--- src/rtl/sigmoid_lut_arbiter.sv ---
`default_nettype none
// ============================================================================
// Module   : sigmoid_lut_arbiter
// Purpose  : Shares one registered sigmoid lookup ROM between N_REQ neuron
//            activation units. Round-robin arbitration with valid/ready
//            handshakes, at most one lookup issued per cycle. Each result
//            comes back on a shared response bus, tagged with the ID of the
//            requester that issued it.
// Ports    : clk, rst_n            - clock, asynchronous active-low reset
//            enable                - 0 stops new grants (in-flight lookups finish)
//            req_valid/req_addr    - per-requester request and packed address
//            req_ready             - one-hot grant
//            rom_addr / rom_data   - registered ROM address, ROM read data
//            rsp_valid/rsp_id/rsp_data - tagged single-cycle response
//            busy                  - any lookup in flight
// Revision : 1.0 - initial release
// ============================================================================
module sigmoid_lut_arbiter #(
    parameter int N_REQ      = 4,
    parameter int ADDR_WIDTH = 10,
    parameter int DATA_WIDTH = 16,
    parameter int ROM_LAT    = 1,
    parameter int ID_WIDTH   = $clog2(N_REQ)
) (
    input  logic                        clk,
    input  logic                        rst_n,
    input  logic                        enable,
    input  logic [N_REQ-1:0]            req_valid,
    input  logic [N_REQ*ADDR_WIDTH-1:0] req_addr,
    output logic [N_REQ-1:0]            req_ready,
    output logic [ADDR_WIDTH-1:0]       rom_addr,
    input  logic [DATA_WIDTH-1:0]       rom_data,
    output logic                        rsp_valid,
    output logic [ID_WIDTH-1:0]         rsp_id,
    output logic [DATA_WIDTH-1:0]       rsp_data,
    output logic                        busy
);

    // Pointer resets to the last requester so requester 0 wins first.
    localparam logic [ID_WIDTH-1:0] C_PTR_RST = ID_WIDTH'(N_REQ - 1);

    logic [ID_WIDTH-1:0]              r_ptr;
    logic [N_REQ-1:0]                 w_grant;
    logic [ID_WIDTH-1:0]              w_grant_id;
    logic [ID_WIDTH-1:0]              w_idx;
    logic                             w_found;
    logic                             w_hs;
    logic [ADDR_WIDTH-1:0]            w_addr [N_REQ];

    // Tag pipeline: stage 0 is loaded on the grant edge, stage ROM_LAT
    // lines up with the cycle in which rom_data holds the matching result.
    logic [ROM_LAT:0]                 r_tag_v;
    logic [ROM_LAT:0][ID_WIDTH-1:0]   r_tag_id;

    genvar gi;
    generate
        for (gi = 0; gi < N_REQ; gi++) begin : g_addr_unpack
            assign w_addr[gi] = req_addr[gi*ADDR_WIDTH +: ADDR_WIDTH];
        end
    endgenerate

    // Round-robin search starting just after the last granted requester.
    always_comb begin
        w_grant    = '0;
        w_grant_id = '0;
        w_idx      = '0;
        w_found    = 1'b0;
        for (int off = 1; off <= N_REQ; off++) begin
            w_idx = ID_WIDTH'((int'(r_ptr) + off) % N_REQ);
            if (!w_found && req_valid[w_idx]) begin
                w_found        = 1'b1;
                w_grant[w_idx] = 1'b1;
                w_grant_id     = w_idx;
            end
        end
        // Reset is asynchronous, so ready must be masked combinationally too.
        if (!enable || !rst_n) begin
            w_grant    = '0;
            w_grant_id = '0;
        end
    end

    // req_ready is only ever set on a valid requester, so any grant is a handshake.
    assign req_ready = w_grant;
    assign w_hs      = |w_grant;
    assign busy      = |r_tag_v;

    always_ff @(posedge clk or negedge rst_n) begin
        if (!rst_n) begin
            rom_addr <= '0;
            r_ptr    <= C_PTR_RST;
            r_tag_v  <= '0;
            r_tag_id <= '0;
        end else begin
            r_tag_v[0] <= w_hs;
            if (w_hs) begin
                rom_addr    <= w_addr[w_grant_id];
                r_ptr       <= w_grant_id;
                r_tag_id[0] <= w_grant_id;
            end
            for (int s = 1; s <= ROM_LAT; s++) begin
                r_tag_v[s]  <= r_tag_v[s-1];
                r_tag_id[s] <= r_tag_id[s-1];
            end
        end
    end

    // Response capture; id/data hold their last value between strobes.
    always_ff @(posedge clk or negedge rst_n) begin
        if (!rst_n) begin
            rsp_valid <= 1'b0;
            rsp_id    <= '0;
            rsp_data  <= '0;
        end else begin
            rsp_valid <= r_tag_v[ROM_LAT];
            if (r_tag_v[ROM_LAT]) begin
                rsp_id   <= r_tag_id[ROM_LAT];
                rsp_data <= rom_data;
            end
        end
    end

endmodule
`default_nettype wire

--- config.mk ---
export PLATFORM = asap7
export DESIGN_NAME = sigmoid_lut_arbiter
export DESIGN_NICKNAME = d
export VERILOG_FILES = /design/src/rtl/sigmoid_lut_arbiter.sv
export SDC_FILE = /design/constraint.sdc
export NUM_CORES = 1
export LEC_CHECK = 0
export BUFFER_PORTS_ARGS = -buffer_cell BUFx2_ASAP7_75t_R
export CORE_MARGIN = 2
export CORE_UTILIZATION = 50
export CORNER = BC
export CTS_CLUSTER_DIAMETER = 30
export DETAILED_ROUTE_END_ITERATION = 6
export PLACE_DENSITY = 0.78
export SETUP_SLACK_MARGIN = 30.0
export SYNTH_ARGS = -nofsm -noshare
export SYNTH_HDL_FRONTEND = slang
export SYNTH_SLANG_ARGS = --single-unit
--- constraint.sdc ---
# times in ps, capacitances in fF
create_clock -name clk -period 310 [get_ports clk]
set_input_delay 31 -clock clk [delete_from_list [all_inputs] [get_ports clk]]
set_output_delay 31 -clock clk [all_outputs]
set_load 2 [all_outputs]
After elaboration in Yosys (flattened, before gate mapping)
Cells that the tools add are included.
{ "classes": {"addsub": 4, "n_lt_le_gt_ge": 9, "muxes": 32, "bitwise_logic": 4, "n_reduce_logical": 15} }
{ "op_table": {"columns": ["cell", "n"], "rows": [
  ["$bmux 10 s2", 1],
  ["$mux 10", 2],
  ["$mux 4", 5],
  ["$lt 2x3->1 const B", 4],
  ["$or 4x4->4", 3],
  ["$mux 1", 11],
  ["$mux 2", 5],
  ["$bmux 1 s2", 4],
  ["$demux 1 s2", 4],
  ["$ge 2x1->1 const B", 4],
  ["$logic_and 1x1->1", 7],
  ["$logic_not 1->1", 5],
  ["$add 2x1->2 const B", 2],
  ["$add 2x2->2 const B", 2],
  ["$reduce_or 4->1", 1],
  ["$ge 3x3->1 const B", 1],
  ["$not 2->3", 1],
  ["$reduce_or 2->1", 1],
  ["$logic_or 1x1->1", 1]
]} }
{ "word_totals": {"register_bits": 37, "input_bits": 63, "output_inout_bits": 34, "wordCells": 72} }

Depth between registers and ports, before layout
Gate-level depths: netlist of run 1.
{ "logic_depth": {"depth_word": 18, "mapped_depth": 8, "ltp_nobuf": 6} }

Worst setup path before layout of run 1
OpenSTA, ideal clock, no wires.
{ "synth_path": {"kind": "reg-to-reg", "from": "register r_ptr[1]", "to": "register rom_addr[0]", "setup_ps": 14.8, "t_arrival_ps": 194.1, "t_required_ps": 295.2, "setup_slack_ps": 101.1, "path_stages_with_launch": 8, "path_buffers": 1, "period_less_slack_ps": 208.9, "path_cell_list": "DFFASRHQNx1 -> BUFx6f -> INVx3 -> AO21x1 -> AO32x2 -> NOR2x1 -> AO211x2 -> OA211x2"} }
{ "synth_between": {"elab_chain_cells": 18, "word_cells_on_any_way": 59, "classes_between": "add/sub: 4; order compare: 8; mux: 32; bitwise: 4; reduce/logical: 11"} }
{ "synth_lines": {"columns": ["item", "line_no", "rtl"], "rows": [
  ["start: declaration", "42", "logic [ID_WIDTH-1:0] r_ptr;"],
  ["start signal: assignment", "98", "r_ptr <= w_grant_id;"],
  ["branches (longest 18 deep; another with $lt 2x3->1)", null, null],
  ["end signal: assignment", "97", "rom_addr <= w_addr[w_grant_id];"],
  ["end: declaration", "31", "output logic [ADDR_WIDTH-1:0] rom_addr,"]
]} }
Parallel ways; which one is timed is not known. The select of a mux whose other input is x is not followed.
A chain may end at the register's enable or synchronous reset.

Final worst setup path of run 1
{ "layout_path": {"from": "register r_ptr[1]", "to": "register rom_addr[4]"} }
Same word-level chain as after synthesis.

==> results.cfg, run 1 <==
[critical_path]
rrSetupSlack_ps = 45
path_class = reg -> reg
reg2regPathDepth = 6
required_ps = 336
cp.arrival_ps = 291
crit_path_max_fanout = 13
r2r-start = r_ptr[1]
cp-startpoint = r_ptr[1]
worstSetupStartpointType = flip-flop
rr_endpoint = rom_addr[4]
cp-end-kind = flip-flop

[timing]
finalClockSkew_ps = 2.70
layout_setup_ws_ps = 45.3
rsz0062_at_grt = false
min_period_ps = 265
worstMarginPinSlew_ps = 107
fin_setup_tns_ps = 0
fmax_mhz = 3780
maxSlewViolCount = 0
slew_headroom = 0.664
hold_viol = 0
timing.final.crit_share = 0.854
finalSetupViolations = 0

[detailed_routing]
avgViaCountPerCell = 6.20
via_count = 2630
postRouteAntennaNets = 0
wire_per_inst_um = 1.90
drtIter0Drc = 94
drcViolationCount = 0
wl_um = 806
drt_first_pass_iters = 4

[synth]
ys_top_cells_by_area = DFFASRHQNx1 44%, AO211x2 7.3%, OA21x2 6.4%
async_reset_ff_frac = 1.00
synthFlopType = DFFASRHQNx1
yosysTopAreaCell = DFFASRHQNx1
yosysSeqAreaShare = 0.438
netlist_instances = 224
synth.top_cells.by_count = 37 x DFFASRHQNx1, 36 x INVx1, 20 x AND2x2, 20 x AO21x1, 20 x OA21x2
yosysMostFrequentCell = DFFASRHQNx1
syn_avg_cell_area_um2 = 0.143
synth_cell_type_count = 28
netlist_area_um2 = 32.0
yosysTopAreaCellShare = 0.438
yosys_warnings = 1
ys_ff_latch = 37

[final_layout]
design_area_um2 = 42.8
diodes = 0
drive_above_1_share = 0.516
fin_nets = 428
register_area_um2 = 14.0
multi_input_area_um2 = 14.7
area_growth_pct = 33.6
nFillCells = 356

[floorplan]
coreArea_um2 = 62.2
num_rows = 29
initial_core_util = 0.515
chipHeight_um = 12
die-area_um2 = 144
die_w_um = 12
top_level_ports = 97

[placement]
post-place-ws_ps = 51.0
dp_hpwl_um = 646
dpl-instance-area_um2 = 40.9
io_buffers = 96
gp_congestion = 0.526

[clock_tree]
clock-sinks = 37
cts-buffers-inserted = 5
htreeDepth = 2
clock_latency_ps = 39
max-clock-path-buffers = 2
cts_tree = built
clk_pin_slew_ps = 26
cts_root_buf = BUFx2

[run]
drv_cap = 0

[power_and_ir_drop]
power.density_nw_per_um2 = 21300
power_mw = 0.913
power.leakage_nw = 20.1
ir_drop_v = 0.00463

[global_routing]
grt_pass1_vias = 2415
grt_pass1_wl_mm = 1.25
overflow = 0
grt.total_usage = 0.0655
grt_max_degree = 31

[hold_path]
whs_path_depth = 2
min_from = rom_data[9]
hold_path.class = in -> reg
min_to = rsp_data[9]

[run_status]
status = completed
==> repair_timing <==
item	CTS	global route
endpoints found under the hold margin	17	15
setup buffers	0	0
resized for setup	0	0
hold buffers	1	15
==> cells by family after synthesis <==
| kind of cell | count (synthesis) | synth area share |
|---|---|---|
| compound gates | 81 | 0.317 |
| simple gates | 51 | 0.142 |
| buf+inv | 54 | 0.102 |
| other cells | 1 | 0.00137 |
| flops | 37 | 0.438 |
==> state kept, by name (all words and copies together), names as in the netlist <==
name / cells
rsp_id: 2
rsp_valid: 1
rom_addr: 10
r_tag_id: 4
r_tag_v: 2
rsp_data: 16
r_ptr: 2
==> cell usage in the layout (no fill, tap or decap), types with 3 or more instances in the layout <==
cell,netlist,routed
AO221x1,10,10
OA21x2,20,20
DFFASRHQNx1,37,37
BUFx2,8,117
NOR2x1,4,4
INVx1,36,36
AO21x1,20,20
AND3x1,12,12
AO211x2,10,10
OA211x2,11,11
NAND2x1,7,7
OR3x1,3,3
AND2x2,20,20
TIEHIx1,1,37
OAI21x1,4,4
==> area by class of cell <==
class	instances	share of cell area
Multi-Input combinational cell	132	0.343
Sequential cell	37	0.328
Timing Repair Buffer	114	0.195
Inverter	38	0.0399
Tap cell	58	0.0395
Tie cell	37	0.0378
Clock buffer	6	0.0126
Clock inverter	2	0.00375
==> worst max-delay path by stage <==
stage / end / slack (ps)
after global routing: rom_addr[4] / 40
after floorplan: rom_addr[0] / 101
after global placement: rom_addr[5] / 56
after detailed placement: rom_addr[4] / 51
after CTS: rom_addr[3] / 47
final: rom_addr[4] / 45
==> stage by stage <==
stage                     utilization  hold slack, ps  cells
after floorplan                     -            5.21    260
after global placement          0.658            36.2    400
after detailed placement        0.658            37.9    400
after CTS                       0.670          0.0289    409
after global routing            0.688           0.406    424
final                           0.688            2.53    424
==> metal layers <==
metal	vias up	global-route usage	share of wire	wire length, um
M2	1371	0.128	0.33	265
M3	201	0.120	0.45	359
M1	1009	-	-	-
M6	0	0	0	0
M5	0	0.0327	0.071	57
M4	49	0.0426	0.15	124
M7	-	0	0	0
==> critical path, cell delays in order (launching register included) <==
cell and delay, ps:
DFFASRHQNx1 74, AND2x4 29, AO21x1 16, AO32x2 38, NOR2x1 42, AO211x2 29
OA211x2 19
==> power breakdown <==
part / switching (mW) / total, mW / internal (mW)
Clock: 0.0640 / 0.104 / 0.0403
Sequential: 0.0461 / 0.340 / 0.294
Combinational: 0.230 / 0.468 / 0.239
Total: 0.340 / 0.913 / 0.573
No activity file was read; power rests on OpenSTA's default activity.
==> run 2: changes to the inputs <==
Settings changed: RECOVER_POWER from default to 25, SETUP_SLACK_MARGIN 30.0 to default.
==> run 2 against run 1 <==
Effect of this change: combinational power is essentially flat; first-iteration DRC count is the same; critical path type unchanged; worst hold slack is the same; largest cell class unchanged; cell area is essentially flat.
==> results.cfg, run 2 (synthesized netlist as in run 1, its figures left out) <==
[clock_tree]
max-clock-path-buffers = 2
htreeDepth = 2
clock-sinks = 37
post-cts-setup-buffers = 0
cts_tree = built
cts-buffers-inserted = 5
clock_latency_ps = 39
cts_root_buf = BUFx2
clk_pin_slew_ps = 26

[placement]
post-place-ws_ps = 51.0
io_buffers = 96
gp_congestion = 0.526
dp_hpwl_um = 646

[timing]
rsz0062_at_grt = false
maxSlewViolCount = 0
min_period_ps = 265
hold_viol = 0
finalSetupViolations = 0
worstMarginPinSlew_ps = 107
finalClockSkew_ps = 2.70
fmax_mhz = 3780
timing.final.crit_share = 0.854
layout_setup_ws_ps = 45.3
fin_setup_tns_ps = 0
slew_headroom = 0.664

[global_routing]
grt_pass1_wl_mm = 1.25
grt_max_degree = 31
use_m2 = 0.128
grt.total_usage = 0.0655
grt_use_m4 = 0.0426
gr-max-usage-layer = M2
grt_use_m3 = 0.120
overflow = 0
grt_pass1_vias = 2415

[final_layout]
top_regs = rsp_data (16), rom_addr (10), r_tag_id (4)
nFillCells = 357
area_growth_pct = 33.6
layout_commonest_cell = BUFx2
diodes = 0
fin_nets = 428
mostFrequentLayoutCells = 118 x BUFx2, 37 x DFFASRHQNx1, 37 x TIEHIx1, 36 x INVx1
drive_above_1_share = 0.516
largest_register_ffs = 16
largest-register = rsp_data

[floorplan]
top_level_ports = 97
chipHeight_um = 12
initial_core_util = 0.515
coreArea_um2 = 62.2
die-area_um2 = 144
die_w_um = 12
num_rows = 29

[critical_path]
cp-end-kind = flip-flop
cp.arrival_ps = 291
path_class = reg -> reg
cp_cell_sequence = AND2x4 > AO21x1 > AO32x2 > NOR2x1 > AO211x2 > OA211x2
max_stage_delay_ps = 74
slowest_stage = DFFASRHQNx1
worstSetupStartpointType = flip-flop
crit_path_max_fanout = 13
cp_top_family = compound AO/OA/AOI/OAI gates
required_ps = 336
path_buf_inv = 0

[power_and_ir_drop]
ir_drop_v = 0.00463
power.density_nw_per_um2 = 21300
power.leakage_nw = 20.1

[detailed_routing]
drcViolationCount = 0
drtIter0Drc = 94
avgViaCountPerCell = 6.20
drt_first_pass_iters = 4
via_count = 2630
wl_um = 806
postRouteAntennaNets = 0
wire_per_inst_um = 1.90

[run_status]
status = completed

[hold_path]
hold_path.class = in -> reg

[run]
drv_cap = 0
run 2: changes by cell type in the layout (fill, tap and decap cells not counted):
cell	change
BUFx3	-1
BUFx2	+1
run 2: path summary, 6_finish.rpt:
path                              from           to  slack, ps  depth (start not counted)
setup / recovery              r_ptr[1]  rom_addr[4]         45                          6
hold / removal             rom_data[9]  rsp_data[9]          3                          2
setup reg to reg              r_ptr[1]  rom_addr[4]         45                          6
hold reg to reg             r_tag_v[0]   r_tag_v[1]         35                          1
max in group asynchronous        rst_n     r_ptr[1]        203                          3
min in group asynchronous        rst_n  rsp_data[0]          6                          2
run 2: final cells by class:
| class | count | area [um2] | share of cell area |
|---|---|---|---|
| Multi-Input combinational cell | 132 | 14.7 | 0.343 |
| Sequential cell | 37 | 14.0 | 0.328 |
| Timing Repair Buffer | 114 | 8.33 | 0.195 |
| Inverter | 38 | 1.71 | 0.0399 |
| Tap cell | 58 | 1.69 | 0.0396 |
| Tie cell | 37 | 1.62 | 0.0379 |
| Clock buffer | 6 | 0.539 | 0.0126 |
| Clock inverter | 2 | 0.160 | 0.00375 |
run 2: per-stage QoR:
stage / total power [mW] / hold WS [ps] / cell area, um2 / cells / util
6_report: 0.913 / 2.53 / 42.7 / 424 / 0.688
5_1_grt: 0.948 / 0.406 / 42.7 / 424 / 0.688
4_1_cts: 0.914 / 0.0289 / 41.7 / 409 / 0.670
3_5_place_dp: 0.813 / 37.9 / 40.9 / 400 / 0.658
3_3_place_gp: 0.806 / 36.2 / 40.9 / 400 / 0.658
2_1_floorplan: 0.704 / 5.21 / 33.6 / 260 / -
run 2: power by group:
part	total (mW)	internal, mW	switching [mW]
Clock	0.104	0.0403	0.0640
Sequential	0.340	0.294	0.0461
Combinational	0.468	0.239	0.230
run 2: metal layers:
| layer | routed length [um] | share of wire | up-vias |
|---|---|---|---|
| M2 | 265 | 0.33 | 1371 |
| M4 | 124 | 0.15 | 49 |
| M7 | 0 | 0 | - |
| M1 | - | - | 1009 |
| M6 | 0 | 0 | 0 |
| M5 | 57 | 0.071 | 0 |
| M3 | 359 | 0.45 | 201 |
run 2: timing repair:
item | CTS | global route
hold buffers | 1 | 15
resized for setup | 0 | 0
hold endpoints to repair | 17 | 15
==> run 3: changes to the inputs <==
Settings changed: CTS_BUF_LIST from default to BUFx2_ASAP7_75t_R, GPL_TIMING_DRIVEN from default to 1, TNS_END_PERCENT from default to 10.
==> run 3 against run 2 <==
Effect of this change: worst hold slack improved by 3.3 ps; clock skew rose by 0.90 ps; worst setup slack got worse by 0.68 ps; clock-buffer cell count fell by 1.
==> results.cfg, run 3 (synthesized netlist as in run 1, its figures left out) <==
[run_status]
status = completed

[global_routing]
grt_pass1_vias = 2439
grt.total_usage = 0.0654
grt_pass1_wl_mm = 1.25
grt_use_m4 = 0.0443
grt_max_degree = 31
gr-max-usage-layer = M2
overflow = 0
grt_use_m3 = 0.121
use_m2 = 0.126

[timing]
maxSlewViolCount = 0
hold_viol = 0
finalClockSkew_ps = 3.60
timing.final.crit_share = 0.856
finalSetupViolations = 0
fmax_mhz = 3770
fin_setup_tns_ps = 0
slew_headroom = 0.656
min_period_ps = 265
layout_setup_ws_ps = 44.7
worstMarginPinSlew_ps = 110
rsz0062_at_grt = false

[detailed_routing]
avgViaCountPerCell = 6.20
drtIter0Drc = 72
postRouteAntennaNets = 0
wire_per_inst_um = 1.89
drcViolationCount = 0
wl_m2_um = 271
wl_um = 804
route.m4.wl_um = 112
via_count = 2634
dr_wl_m3_um = 365
drt_first_pass_iters = 4

[floorplan]
die_w_um = 12
initial_core_util = 0.515
coreArea_um2 = 62.2
num_rows = 29
chipHeight_um = 12
die-area_um2 = 144
top_level_ports = 97

[critical_path]
r2r-start = r_ptr[1]
worstSetupStartpointType = flip-flop
cp-startpoint = r_ptr[1]
slowest_stage = DFFASRHQNx1
required_ps = 336
path_class = reg -> reg
cp-end-kind = flip-flop
cp_cell_sequence = AND2x4 > AO21x1 > AO32x2 > NOR2x1 > AO211x2 > OA211x2
max_stage_delay_ps = 74
crit_path_max_fanout = 13
cp.arrival_ps = 291

[hold_path]
hold_path.class = in -> async

[placement]
gp_congestion = 0.526
dpl-instance-area_um2 = 40.9
post-place-ws_ps = 51.0
dp_hpwl_um = 646
io_buffers = 96

[power_and_ir_drop]
power.leakage_nw = 20.0
swShare = 0.379
p_sw_mw = 0.341
p_int_mw = 0.560
power_frac_comb = 0.521
power.density_nw_per_um2 = 21100
power_frac_clock = 0.102
ir_drop_v = 0.00461
seqPwrFrac = 0.378

[clock_tree]
htreeDepth = 2
cts-buffers-inserted = 5
cts_root_buf = BUFx2
clock-sinks = 37
cts_tree = built
clock_latency_ps = 39
max-clock-path-buffers = 2
post-cts-setup-buffers = 0
clk_pin_slew_ps = 28

[final_layout]
fin_nets = 429
drive_above_1_share = 0.518
top_regs = rsp_data (16), rom_addr (10), r_tag_id (4)
diodes = 0
largest-register = rsp_data
area_growth_pct = 33.4
layout_commonest_cell = BUFx2
largest_register_ffs = 16
mostFrequentLayoutCells = 119 x BUFx2, 37 x DFFASRHQNx1, 37 x TIEHIx1, 36 x INVx1
design_area_um2 = 42.7

[run]
drv_cap = 0
==> run 3: power groups by stage <==
stage / combinational (mW) / sequential, mW / clock [mW]
final: 0.469 / 0.340 / 0.0915
after global routing: 0.493 / 0.344 / 0.0982
after CTS: 0.469 / 0.340 / 0.0929
after detailed placement: 0.466 / 0.346 / 0
after global placement: 0.462 / 0.344 / 0
after floorplan: 0.377 / 0.327 / 0
==> run 3: critical path, delay by kind of cell, from the launching register on <==
| kind | cells | cell delay [ps] |
|---|---|---|
| simple gates | 2 | 71 |
| flops | 1 | 74 |
| compound gates | 4 | 103 |
==> run 3: layout make-up <==
class	instances	area (um2)
tap	58	1.69
sequential	37	14.0
clock inverter	3	0.219
inverter	38	1.71
multi-input combinational	132	14.7
timing repair buffer	115	8.40
tie	37	1.62
clock buffer	5	0.365
fill	354	19.4
==> run 3: through the flow <==
| stage | std cells | util | hold WS, ps | power, mW |
|---|---|---|---|---|
| floorplan | 260 | - | 5.21 | 0.704 |
| CTS | 413 | 0.673 | 0.101 | 0.902 |
| detailed placement | 400 | 0.658 | 37.9 | 0.813 |
| global placement | 400 | 0.658 | 36.2 | 0.806 |
| global route | 425 | 0.687 | 4.43 | 0.936 |
| finish | 425 | 0.687 | 5.80 | 0.901 |
==> run 3: layer usage <==
metal  part of all wire  vias up
M7                    0        -
M6                    0        0
M5                0.067        0
M4                 0.14       45
M3                 0.45      197
M2                 0.34     1381
M1                    -     1011
==> run 3: worst paths after layout <==
kind,to,slack (ps),cells after the start
worst max-delay path,rom_addr[4],45,6
worst min-delay path,rsp_data[0],6,2
worst max register to register,rom_addr[4],45,6
worst min register to register,r_tag_v[1],35,1
max in group asynchronous,r_ptr[1],202,3
min in group clk,rsp_data[0],12,3
==> run 3: what timing repair did <==
| item | in CTS | in global routing |
|---|---|---|
| gates resized for setup | 0 | 0 |
| hold endpoints to repair | 21 | 12 |
| hold buffers | 5 | 12 |
